--- src/rtl/bist_pattern_engine.sv ---
// BIST engine: LFSR stimulus generator and 16-bit serial MISR compactor for a small sequential CUT.
// Defining BIST_ABORT_EN adds an abort input that cancels a test in FLUSH or RUN.
module bist_pattern_engine #(
  parameter int              N_IN         = 4,
  parameter logic [7:0]      LFSR_SEED    = 8'h01,
  parameter int              FLUSH_CYCLES = 4,
  parameter logic [N_IN-1:0] FLUSH_PAT    = '0,
  parameter int              PATTERNS     = 255,
  parameter logic [15:0]     MISR_SEED    = 16'h0000,
  parameter logic [15:0]     GOLDEN       = 16'h0000
) (
  input  logic            CK,
  input  logic            RN,
  input  logic            start,
`ifdef BIST_ABORT_EN
  input  logic            abort,
`endif
  output logic [N_IN-1:0] stim,
  input  logic            resp,
  output logic            busy,
  output logic            done,
  output logic            pass,
  output logic [15:0]     signature
);

  // state | meaning
  // IDLE  | waiting for start, stim parked at FLUSH_PAT
  // FLUSH | driving FLUSH_PAT to clear the unreset CUT flops, resp ignored
  // RUN   | driving LFSR patterns, MISR compacting resp
  // DONE  | one-cycle done pulse, pass/signature final
  typedef enum logic [1:0] {
    IDLE  = 2'd0,
    FLUSH = 2'd1,
    RUN   = 2'd2,
    DONE  = 2'd3
  } state_t;

  localparam logic [15:0] FLUSH_LAST = 16'(FLUSH_CYCLES - 1);
  localparam logic [15:0] PAT_LAST   = 16'(PATTERNS - 1);
  localparam logic [15:0] MISR_POLY  = 16'h1021;

  state_t      state, next_state;
  logic [7:0]  lfsr;
  logic [7:0]  lfsr_nxt;
  logic [15:0] misr;
  logic [15:0] misr_nxt;
  logic [15:0] cnt;
  logic        abort_hit;
  logic        flush_last;
  logic        run_last;

`ifdef BIST_ABORT_EN
  assign abort_hit = abort;
`else
  assign abort_hit = 1'b0;
`endif

  assign lfsr_nxt   = {lfsr[6:0], lfsr[7] ^ lfsr[5] ^ lfsr[4] ^ lfsr[3]};
  assign misr_nxt   = {misr[14:0], 1'b0} ^ ((misr[15] ^ resp) ? MISR_POLY : 16'h0000);
  assign flush_last = (cnt == FLUSH_LAST);
  assign run_last   = (cnt == PAT_LAST);

  always_ff @(posedge CK or negedge RN) begin
    if (!RN) begin
      state <= IDLE;
    end else begin
      state <= next_state;
    end
  end

  always_comb begin
    next_state = state;
    case (state)
      IDLE: begin
        if (start) next_state = FLUSH;
      end
      FLUSH: begin
        if (abort_hit)       next_state = IDLE;
        else if (flush_last) next_state = RUN;
      end
      RUN: begin
        if (abort_hit)     next_state = IDLE;
        else if (run_last) next_state = DONE;
      end
      DONE: begin
        next_state = IDLE;
      end
      default: next_state = IDLE;
    endcase
  end

  // One shared up-counter: flush cycles first, then compacted patterns.
  always_ff @(posedge CK or negedge RN) begin
    if (!RN) begin
      lfsr <= LFSR_SEED;
      misr <= 16'h0000;
      cnt  <= 16'h0000;
      stim <= FLUSH_PAT;
      pass <= 1'b0;
    end else begin
      case (state)
        IDLE: begin
          if (start) begin
            lfsr <= LFSR_SEED;
            misr <= MISR_SEED;
            cnt  <= 16'h0000;
            pass <= 1'b0;
            stim <= FLUSH_PAT;
          end
        end
        FLUSH: begin
          if (abort_hit) begin
            stim <= FLUSH_PAT;
          end else if (flush_last) begin
            cnt  <= 16'h0000;
            stim <= lfsr[N_IN-1:0];
          end else begin
            cnt <= cnt + 16'd1;
          end
        end
        RUN: begin
          if (abort_hit) begin
            // Partial signature is kept for debug; the aborting edge does not compact.
            stim <= FLUSH_PAT;
          end else begin
            misr <= misr_nxt;
            lfsr <= lfsr_nxt;
            cnt  <= cnt + 16'd1;
            if (run_last) begin
              stim <= FLUSH_PAT;
              pass <= (misr_nxt == GOLDEN);
            end else begin
              stim <= lfsr_nxt[N_IN-1:0];
            end
          end
        end
        DONE: begin
          stim <= FLUSH_PAT;
        end
        default: begin
          stim <= FLUSH_PAT;
        end
      endcase
    end
  end

  assign busy      = (state == FLUSH) || (state == RUN);
  assign done      = (state == DONE);
  assign signature = misr;

endmodule

--- config.mk ---
export PLATFORM = asap7
export DESIGN_NAME = bist_pattern_engine
export DESIGN_NICKNAME = d
export VERILOG_FILES = /design/src/rtl/bist_pattern_engine.sv
export SDC_FILE = /design/constraint.sdc
export NUM_CORES = 1
export LEC_CHECK = 0
export ABC_CLOCK_PERIOD_IN_PS = 420
export BUFFER_PORTS_ARGS = -buffer_cell BUFx2_ASAP7_75t_R
export CAP_MARGIN = 20
export CORE_UTILIZATION = 50
export CORNER = BC
export CTS_CLUSTER_DIAMETER = 50
export DETAILED_ROUTE_END_ITERATION = 8
export PLACE_DENSITY = 0.71
export SLEW_MARGIN = 20
export SYNTH_ARGS = -nofsm -noshare
export SYNTH_HDL_FRONTEND = slang
export SYNTH_SLANG_ARGS = --single-unit
--- constraint.sdc ---
# times in ps, capacitances in fF
create_clock -name CK -period 420 [get_ports CK]
set_input_delay 21 -clock CK [delete_from_list [all_inputs] [get_ports CK]]
set_output_delay 21 -clock CK [all_outputs]
set_load 5 [all_outputs]
=== Word level (Yosys, flattened, before mapping) ===
Index checks and enable logic that the tools add are counted.

* Add/subtract/negate cells: 1
* Equal/unequal tests: 8
* Mux-type cells: 18
* Bitwise gates (word level): 5
* Reductions and logical operators: 10

{| class="wikitable"
|+ Operators by type and width
! operator !! number
|-
| case mux 16 bit (3 select lines) || 1
|-
| 2-to-1 mux 16 bit || 2
|-
| case mux 16 bit (2 select lines) || 1
|-
| adder 16 x 1 -> 16 bit, second input constant || 1
|-
| == test 16 x 2 -> 1 bit, second input constant || 1
|-
| == test 16 x 8 -> 1 bit, second input constant || 1
|-
| logical NOT 16 bit || 1
|-
| case mux 4 bit (4 select lines) || 1
|-
| case mux 8 bit (2 select lines) || 1
|-
| bitwise XOR 16 x 13 -> 16 bit || 1
|-
| 2-to-1 mux 13 bit || 1
|-
| 2-to-1 mux 4 bit || 3
|-
| 2-to-1 mux 8 bit || 1
|-
| case mux 2 bit (4 select lines) || 1
|-
| 2-to-1 mux 2 bit || 3
|-
| inequality test 2 bit, second input constant || 3
|-
| AND reduction 2 bit || 3
|-
| AND reduction 3 bit || 2
|-
| == test 2 bit, second input constant || 2
|-
| bitwise XOR 1 bit || 4
|-
| nonzero test 3 bit || 1
|-
| == test 2 x 1 -> 1 bit, second input constant || 1
|-
| logical NOT 2 bit || 1
|-
| 2-to-1 mux 1 bit || 2
|-
| 3 further kinds || 3
|}

* Register bits: 47
* Word-level logic and storage cells: 48

=== Logic depth before layout (Yosys ltp) ===
Gate-level depths: netlist of run 1.

* Depth after elaboration: 6
* Gate-level depth with buffers: 7

=== Worst setup path before layout of run 1 ===
OpenSTA, ideal clock, no wires.

* Path kind: register to register
* Start point: register cnt[1]
* End point: register cnt[14]
* Arrival: 198.7 ps
* Data required time: 405.4 ps
* Path slack: 206.7 ps
* Cell stages (with the launch flop): 6
* Period minus slack after synthesis: 213.3 ps
* Cell sequence: DFFASRHQNx1 OR3x2 OR3x2 OR5x1 XOR2x2 AND2x4

* Cells in the longest elaborated chain, start to end: 3

{| class="wikitable"
|+ RTL lines
! item !! RTL line !! text
|-
| start: declaration || 47 || <nowiki>logic [15:0] cnt;</nowiki>
|-
| start signal: assignment || 118 || <nowiki>cnt <= cnt + 16'd1;</nowiki>
|-
| start signal: assignment || 128 || <nowiki>cnt <= cnt + 16'd1;</nowiki>
|-
| adder 16 x 1 -> 16 bit or == test 16 x 2 -> 1 bit (tied branches) || 118, 128, 60 ||
|-
| 2-to-1 mux 16 bit || 114 || <nowiki>end else if (flush_last) begin</nowiki>
|-
| case mux 16 bit (3 select lines) (*) || 101 || <nowiki>case (state)</nowiki>
|}

Every way passes the cells marked *; elsewhere a longest branch is shown, timed or not.
A chain may end at the register's enable or synchronous reset.

=== Final worst setup path of run 1 ===
* Start point: register state[0]
* End point: output port busy

* Cells in the longest elaborated chain, start to end: 2

{| class="wikitable"
|+ RTL lines
! item !! RTL line !! text
|-
| start: declaration || 42 || <nowiki>state_t state, next_state;</nowiki>
|-
| start signal: assignment || 67 || <nowiki>state <= next_state;</nowiki>
|-
| == test 2 x 1 -> 1 bit or == test 2 bit (tied branches) || 147 || <nowiki>assign busy = (state == FLUSH) || (state == RUN);</nowiki>
|-
| logical OR 1 bit (*) || 147 ||
|-
| end: declaration || 20 || <nowiki>output logic busy,</nowiki>
|}

Marked as above.

==> results.yml, run 1 <==
outcome:
  status: "finished clean"
yosys:
  avgSynthCellArea_um2: 0.155
  synth_seq_area_share_pct: 49.0
  ys_ff_latch: 47
  ys.flop_type: "DFFASRHQNx1"
  syn_area_um2: 36.3
  ys_types: 36
  synth_warnings: 1
  async_reset_ff_share_pct: 100
  synthCells: 235
clock_tree:
  cts.sinks: 47
  cts_tree: "built"
  cts_setup_buffers: 0
  clock_latency_ps: 42
  cts-root-buf: "BUFx2"
  hold_buffers: 0
  clockBufferDepth: 2
  cts_buffers: 5
  htree_levels: 2
  cts_resized: 0
  clk_pin_slew_ps: 34
global_routing:
  gr-total-overflow: 0
  grtUsagem2_pct: 17.7
  use_m3_pct: 13.2
  grt_pass1_vias: 2285
  track_usage_pct: 7.21
  grt_pass1_wl_um: 1050
  use_m4_pct: 2.46
  grt_max_degree: 48
  busiest_layer: "M2"
sta:
  tightest_slew_ps: 157
  fin_tns_setup_ps: 0
  finalCriticalPeriod_ps: 274
  grt_setup_unrepaired: "false"
  finalHoldViolations: 0
  relSlewSlack_pct: 50.8
  setup_viol: 0
  timing.hold.ws_ps: 1.73
  skew_ps: 4.64
  fin_ws_ps: 146
  period_share_pct: 65.2
  slew_violations: 0
  timing.fmax_ghz: 3.65
placement:
  routabilityCongestion: 0.527
  hpwl_um: 454
  place_ws_ps: 159
  port_buffers: 26
critical_path:
  critPathKind: "register to primary output"
  critical-path-max-stage-delay_ps: 86
  worst_r2r_path_depth: 5
  endpoint_kind: "primary output"
  critPathMostFrequentCell: "NAND2x1"
  crit_start: "state[0]$_DFFE_PN0P_"
  path_cells: "NAND2x1 > NAND2x1 > BUFx2"
  slowest_stage: "DFFASRHQNx1"
  timing.rr.start: "state[0]$_DFFE_PN0P_"
  cp-start-kind: "register"
  required_ps: 399
  rrSetupSlack_ps: 147
  cp_data_arrival_time_ps: 253
  r2r-end: "cnt[7]$_DFFE_PN0P_"
  endpoint: "busy"
  worstPathMaxFanout: 21
floorplanning:
  dieArea_um2: 111
  core_um2: 71.0
  ios: 27
  die_x_um: 10.5
  floorplan.initialDensity_pct: 51.2
  rows: 31
  fp.dieH_um: 10.5
route:
  drc: 0
  drt_pass1_iterations: 4
  routed_via_density: 6.91
  wirelength_um: 635
  postRouteAntennaNets: 0
  wl_per_cell_um: 1.73
  drtIter0Drc: 68
  num_vias: 2530
final_layout:
  postLayoutCoreUtil_pct: 58.7
  nFillCells: 398
  seqCellArea_um2: 17.8
  area_growth_pct: 14.6
  layout.nets: 307
  multi_input_area_um2: 15.9
  diodes: 0
  drive_gt1_share_pct: 24.3
power_and_ir_drop:
  power.density_mw_per_mm2: 17600
  vdd_ir_drop_max_mv: 4.30
  report.power.total_mw: 0.734
  p_leak_nw: 18.4
run:
  drv_cap: 0
min_path:
  worstHoldPathType: "input pin to asynchronous set/reset pin"
-- logic make-up after synthesis --
family / count (synthesis) / share of synthesized area [%]
other cells: 1 / 0.120
compound gates: 62 / 20.5
xor+xnor: 8 / 3.53
flops: 47 / 49.0
simple gates: 72 / 19.8
buf+inv: 45 / 7.02
-- routing by layer --
layer	vias up	wire length [µm]
M7	-	0
M4	18	54
M6	0	0
M1	929	-
M3	127	304
M2	1456	258
M5	0	18
-- worst min-delay path by stage --
stage,startpoint,end,slack [ps],cells after the start
after detailed placement,stim[3]$_DFFE_PN0P_,stim[3]$_DFFE_PN0P_,39,1
after global routing,resp,signature[0]$_DFFE_PN0P_,0.7,3
after CTS,resp,signature[0]$_DFFE_PN0P_,2,3
final,RN,cnt[12]$_DFFE_PN0P_,2,1
after global placement,stim[1]$_DFFE_PN0P_,stim[1]$_DFFE_PN0P_,39,1
after floorplan,RN,lfsr[0]$_DFFE_PN1P_,-5,0
-- registers in the layout, indices dropped and copies added (netlist names) --
register / cells
cnt: 16
lfsr: 8
pass: 1
signature: 16
state: 2
stim: 4
-- cells in the mapped netlist, drive strengths merged (6+ instances only) --
master,number,area share [%]
AO21,9,2.2
BUF,11,2.8
OAI21,7,2.2
AO32,15,4.8
DFFASRHQN,47,49
INV,34,4.2
AND4,11,3.2
AOI22,7,2.8
OR3,10,2.8
OAI22,10,4.0
NAND2,16,4.0
AND2,7,1.8
NOR2,6,1.6
-- power by group --
part | leakage (nW) | total (mW) | internal (mW) | switching [mW]
sequential | 4.91 | 0.255 | 0.196 | 0.0591
clock | 0.424 | 0.0824 | 0.0237 | 0.0587
combinational | 13.1 | 0.396 | 0.154 | 0.242
total | 18.4 | 0.734 | 0.374 | 0.360
-- worst max-delay path, delay by kind of cell (launching register included) --
kind / cells / cell delay, ps
buffers and inverters: 1 / 24
AND/OR/NAND/NOR: 2 / 95
flip-flops: 1 / 86
-- metrics by stage --
| step | instance area [µm²] | std cells |
|---|---|---|
| 2_1_floorplan | 38.4 | 281 |
| 3_3_place_gp | 41.0 | 358 |
| 3_5_place_dp | 41.0 | 358 |
| 4_1_cts | 41.7 | 366 |
| 5_1_grt | 41.7 | 366 |
| 6_report | 41.7 | 366 |
-- layout by cell type (no fill, tap or decap) --
master,n
AND2x2,6
AND2x4,1
AND3x1,4
AND4x1,9
AND4x2,2
AND5x1,4
AO21x1,9
AO22x1,2
AO32x1,15
AOI21x1,4
AOI22x1,7
BUFx2,32
DFFASRHQNx1,47
INVx1,32
INVx2,2
INVx5,2
NAND2x1,15
NAND2x2,1
NOR2x1,5
NOR2x2,1
NOR3x1,2
OA211x2,5
OA21x2,3
OAI21x1,7
OAI22x1,10
OR2x2,5
OR3x1,5
OR3x2,3
OR3x4,2
OR4x1,4
OR4x2,1
OR5x1,2
TIEHIx1,47
XNOR2x2,5
XOR2x2,3
-- area by class of cell --
class / count / area share, %
clock buffers: 6 / 1.05
clock inverters: 2 / 0.490
inverters: 34 / 3.64
multi-input cells: 142 / 38.2
flip-flops and latches: 47 / 42.8
well taps: 62 / 4.34
tie cells: 47 / 4.93
repair buffers: 26 / 4.55
Note: power is estimated with default switching activity, not from simulation.
==> run 2: changes to the inputs <==
ABC_CLOCK_PERIOD_IN_PS = 240   (was 420)
PLACE_DENSITY = 0.74   (was 0.71)
clock period = 240 ps   (was 420 ps; I/O delays follow)
==> run 2 against run 1 <==
Compared with the run above:
- the run now ends with hold timing unresolved
- non-clock buffer count grew 14
- register-to-register slack lost 140 ps
- worst setup slack lost 140 ps
- routed wire length grew 2.0%
- clock power grew 75%
- die area is the same
- design area grew 2.9%
- sequential share of layout area shrank 1.2 points
- clock-buffer cell count is the same
- global-route usage grew 0.35 points
==> results.yml, run 2 (same netlist as run 1, synthesis figures left out) <==
critical_path:
  cp-start-kind: "register"
  worstPathMaxFanout: 8
  endpoint: "cnt[14]$_DFFE_PN0P_"
  path_cells: "OR5x1 > OR3x2 > OR5x1 > XOR2x2 > AND2x4"
  critPathMostFrequentCell: "OR5x1"
  critical-path-max-stage-delay_ps: 71
  crit_start: "cnt[0]$_DFFE_PN0P_"
  cp_data_arrival_time_ps: 262
  endpoint_kind: "register"
  timing.rr.start: "cnt[0]$_DFFE_PN0P_"
  r2r-end: "cnt[14]$_DFFE_PN0P_"
  rrSetupSlack_ps: 11
  critPathKind: "register to register"
  required_ps: 273
  worst_r2r_path_depth: 5
  slowest_stage: "DFFASRHQNx1"
floorplanning:
  fp.dieH_um: 10.5
  die_x_um: 10.5
  core_um2: 71.0
  dieArea_um2: 111
  floorplan.initialDensity_pct: 51.2
  rows: 31
  ios: 27
sta:
  timing.fmax_ghz: 4.37
  finalCriticalPeriod_ps: 229
  grt_setup_unrepaired: "false"
  skew_ps: 4.34
  tightest_slew_ps: 163
  fin_ws_ps: 11.0
  setup_viol: 0
  fin_tns_setup_ps: 0
  relSlewSlack_pct: 48.9
  finalHoldViolations: 3
  timing.hold.ws_ps: -3.01
  period_share_pct: 95.4
  slew_violations: 0
power_and_ir_drop:
  power.density_mw_per_mm2: 30700
  vdd_ir_drop_max_mv: 9.03
  p_leak_nw: 19.9
  report.power.total_mw: 1.31
route:
  postRouteAntennaNets: 0
  wirelength_um: 648
  drc: 0
  wl_per_cell_um: 1.71
  num_vias: 2562
  drt_pass1_iterations: 4
  drtIter0Drc: 91
  routed_via_density: 6.74
placement:
  routabilityCongestion: 0.534
  port_buffers: 26
  place_ws_ps: 13.8
  hpwl_um: 467
global_routing:
  track_usage_pct: 7.56
  grt_pass1_wl_um: 1100
  grt_max_degree: 48
  gr-total-overflow: 0
  grt_pass1_vias: 2318
clock_tree:
  clockBufferDepth: 2
  htree_levels: 2
  cts-root-buf: "BUFx2"
  clk_pin_slew_ps: 35
  cts_setup_buffers: 0
  clock_latency_ps: 42
  cts.sinks: 47
  cts_tree: "built"
  cts_buffers: 5
final_layout:
  area_growth_pct: 17.9
  postLayoutCoreUtil_pct: 60.4
  layout_common_cells: "DFFASRHQNx1, TIEHIx1, BUFx2"
  diodes: 0
  drive_gt1_share_pct: 27.7
  layout.nets: 321
min_path:
  worstHoldPathType: "input pin to asynchronous set/reset pin"
outcome:
  status: "finished with violations"
  violations: "hold timing"
run:
  drv_cap: 0
-- run 2: routing by layer --
metal / global-route usage [%] / vias up / wire, µm / part of all wire, %
M3: 14.6 / 139 / 316 / 49
M5: 2.10 / 0 / 18 / 2.8
M6: 0 / 0 / 0 / 0
M4: 2.20 / 18 / 54 / 8.3
M7: 0 / - / 0 / 0
M1: - / 957 / - / -
M2: 18.2 / 1448 / 259 / 40
-- run 2: how the worst min path moves through the flow --
stage                              from                        end  slack (ps)
finish                               RN  signature[10]$_DFFE_PN0P_          -3
floorplan                            RN        lfsr[0]$_DFFE_PN1P_         -14
global route                         RN  signature[12]$_DFFE_PN0P_           4
detailed placement  stim[2]$_DFFE_PN0P_        stim[2]$_DFFE_PN0P_          39
global placement    stim[2]$_DFFE_PN0P_        stim[2]$_DFFE_PN0P_          38
CTS                                resp   signature[0]$_DFFE_PN0P_           6
-- run 2: where the power goes --
group / switching [mW] / total (mW) / internal [mW] / leakage, nW
clock: 0.103 / 0.144 / 0.0416 / 0.424
sequential: 0.0778 / 0.421 / 0.343 / 4.91
combinational: 0.455 / 0.749 / 0.294 / 14.6
-- run 2: repair_timing --
action,4_1_cts,5_1_grt
gates resized for setup,0,0
hold endpoints to repair,30,0
hold buffers,2,0
-- run 2: final cells by class --
cell class / instances / area [µm²]
Clock buffer: 6 / 0.437
Clock inverter: 2 / 0.204
Fill cell: 379 / 28.1
Inverter: 34 / 1.52
Multi-Input combinational cell: 142 / 15.9
Sequential cell: 47 / 17.8
Tap cell: 62 / 1.81
Tie cell: 47 / 2.06
Timing Repair Buffer: 40 / 3.09
-- run 2: per-stage QoR --
stage,area [µm²],hold slack (ps),cells
finish,42.9,-3.01,380
global route,42.9,4.03,380
CTS,42.9,5.73,380
detailed placement,42.1,38.6,370
global placement,42.1,38.3,370
floorplan,38.4,-13.8,281
-- run 2: critical path, delay by kind of cell, from the launching register on --
kind,cells,cell delay [ps]
and+or+nand+nor,4,121
DFF,1,71
xor gates and xnor gates,1,28
==> run 3: changes to the inputs <==
==> constraint.sdc (replaced) <==
# times in ps, capacitances in fF
create_clock -name CK -period 240 [get_ports CK]
set_input_delay 12 -clock CK [delete_from_list [all_inputs] [get_ports CK]]
set_output_delay 12 -clock CK [all_outputs]
set_load 0.5 [all_outputs]
==> run 3 against run 2 <==
Compared with the run above:
- the run still ends with hold timing unresolved
- maximum frequency is 3.5% higher
- sequential cell count is the same
- first-iteration DRC count is 69% lower
- die area stayed put
- clock skew hardly changed
- register-to-register slack gained 11 ps
- design area up 0.61%
- routed wire length grew 2.3%
- global-route usage about the same
- critical path depth up 1
- highest routed layer unchanged
==> results.yml, run 3 (same netlist as run 1, synthesis figures left out) <==
outcome:
  status: "finished with violations"
  violations: "hold timing"
floorplanning:
  floorplan.initialDensity_pct: 51.2
  ios: 27
  core_um2: 71.0
  die_x_um: 10.5
  dieArea_um2: 111
  rows: 31
  fp.dieH_um: 10.5
power_and_ir_drop:
  vdd_ir_drop_max_mv: 8.09
  p_int_mw: 0.688
  pwr-share-seq_pct: 33.8
  clkPwrFrac_pct: 11.6
  p_sw_mw: 0.549
  p_comb_share_pct: 54.7
  p_leak_nw: 20.1
  p_sw_share_pct: 44.4
  power.density_mw_per_mm2: 28700
critical_path:
  slowest_stage: "DFFASRHQNx1"
  critPathKind: "register to primary output"
  cp_data_arrival_time_ps: 209
  path_buf_inv: 4
  endpoint_kind: "primary output"
  path_cells: "INVx2 > BUFx3 > NAND2x1 > BUFx3 > NAND2x1 > BUFx2"
  cp-start-kind: "register"
  required_ps: 228
  worstPathMaxFanout: 18
  critical-path-max-stage-delay_ps: 52
  path_delay_family: "buffers and inverters"
route:
  drtIter0Drc: 28
  m2_length_um: 259
  wl_m4_um: 62
  drt_pass1_iterations: 3
  routed_via_density: 6.82
  wirelength_um: 663
  wl_m3_um: 323
  drc: 0
  route.top_layer_used: "M5"
  num_vias: 2611
  postRouteAntennaNets: 0
  wl_per_cell_um: 1.73
clock_tree:
  htree_levels: 2
  clk_pin_slew_ps: 34
  cts-root-buf: "BUFx2"
  cts_buffers: 5
  clock_latency_ps: 42
  cts.sinks: 47
  cts_resized: 0
  cts_tree: "built"
  clockBufferDepth: 2
sta:
  tightest_slew_ps: 183
  skew_ps: 4.30
  timing.hold.ws_ps: -6.35
  relSlewSlack_pct: 42.7
  timing.fmax_ghz: 4.52
  setup_viol: 0
  finalCriticalPeriod_ps: 221
  grt_setup_unrepaired: "false"
  slew_violations: 0
  fin_tns_setup_ps: 0
  finalHoldViolations: 6
  period_share_pct: 92.2
placement:
  dp_cells: 372
  port_buffers: 26
  place_area_um2: 42.3
  hpwl_um: 490
  routabilityCongestion: 0.552
final_layout:
  drive_gt1_share_pct: 28.3
  area_growth_pct: 18.7
  postLayoutCoreUtil_pct: 60.8
  diodes: 0
  finish.instance_area_um2: 43.1
  layout.nets: 324
  fin_cells: 383
  layout_common_cells: "DFFASRHQNx1, TIEHIx1, BUFx2"
global_routing:
  grt_pass1_vias: 2332
  grt_max_degree: 48
  track_usage_pct: 7.57
  gr-total-overflow: 0
  grt_pass1_wl_um: 1100
min_path:
  worstHoldPathType: "input pin to asynchronous set/reset pin"
run:
  drv_cap: 0
-- run 3: cell type report --
class                           count  area (µm²)
Inverter                           34        1.52
Tap cell                           62        1.81
Tie cell                           47        2.06
Clock inverter                      2       0.204
Multi-Input combinational cell    142        15.9
Timing Repair Buffer               43        3.35
Sequential cell                    47        17.8
Clock buffer                        6       0.437
Fill cell                         413        27.8
-- run 3: worst register-to-register path, stage delays in order (launching register included) --
cell	delay, ps
DFFASRHQNx1	59
OR3x2	34
OR3x2	34
OR5x1	39
XOR2x2	28
AND2x4	13
-- run 3: worst paths after layout --
path	from	slack, ps	cells past startpoint	endpoint
worst min-delay path	RN	-6	2	signature[11]$_DFFE_PN0P_
max in group asynchronous	RN	158	2	lfsr[0]$_DFFE_PN1P_
min in group CK	resp	6	4	signature[0]$_DFFE_PN0P_
worst min register to register	stim[1]$_DFFE_PN0P_	38	1	stim[1]$_DFFE_PN0P_
worst max register to register	cnt[6]$_DFFE_PN0P_	22	5	cnt[14]$_DFFE_PN0P_
worst max-delay path	state[1]$_DFFE_PN0P_	19	6	busy
-- run 3: through the flow --
stage | setup slack (ps) | total power, mW
floorplan | 26.7 | 0.951
finish | 18.7 | 1.24
CTS | 6.73 | 1.23
detailed placement | 25.7 | 1.09
global route | 11.4 | 1.28
global placement | 30.2 | 1.09
-- run 3: power groups by stage --
stage | combinational [mW] | clock (mW) | sequential, mW
2_1_floorplan | 0.532 | 0 | 0.420
3_3_place_gp | 0.661 | 0 | 0.425
3_5_place_dp | 0.666 | 0 | 0.427
4_1_cts | 0.668 | 0.145 | 0.420
5_1_grt | 0.705 | 0.154 | 0.423
6_report | 0.676 | 0.143 | 0.417
-- run 3: metal layers --
| layer | global-route usage [%] | vias to the layer above |
|---|---|---|
| M7 | 0 | - |
| M6 | 0 | 0 |
| M4 | 2.20 | 19 |
| M2 | 17.9 | 1462 |
| M3 | 15.0 | 167 |
| M1 | - | 963 |
| M5 | 2.03 | 0 |
-- run 3: timing repair --
item / 4_1_cts / 5_1_grt
endpoints found under the setup margin: 0 / 1
hold buffers: 2 / 0
setup buffers: 0 / 1
endpoints found under the hold margin: 26 / 0
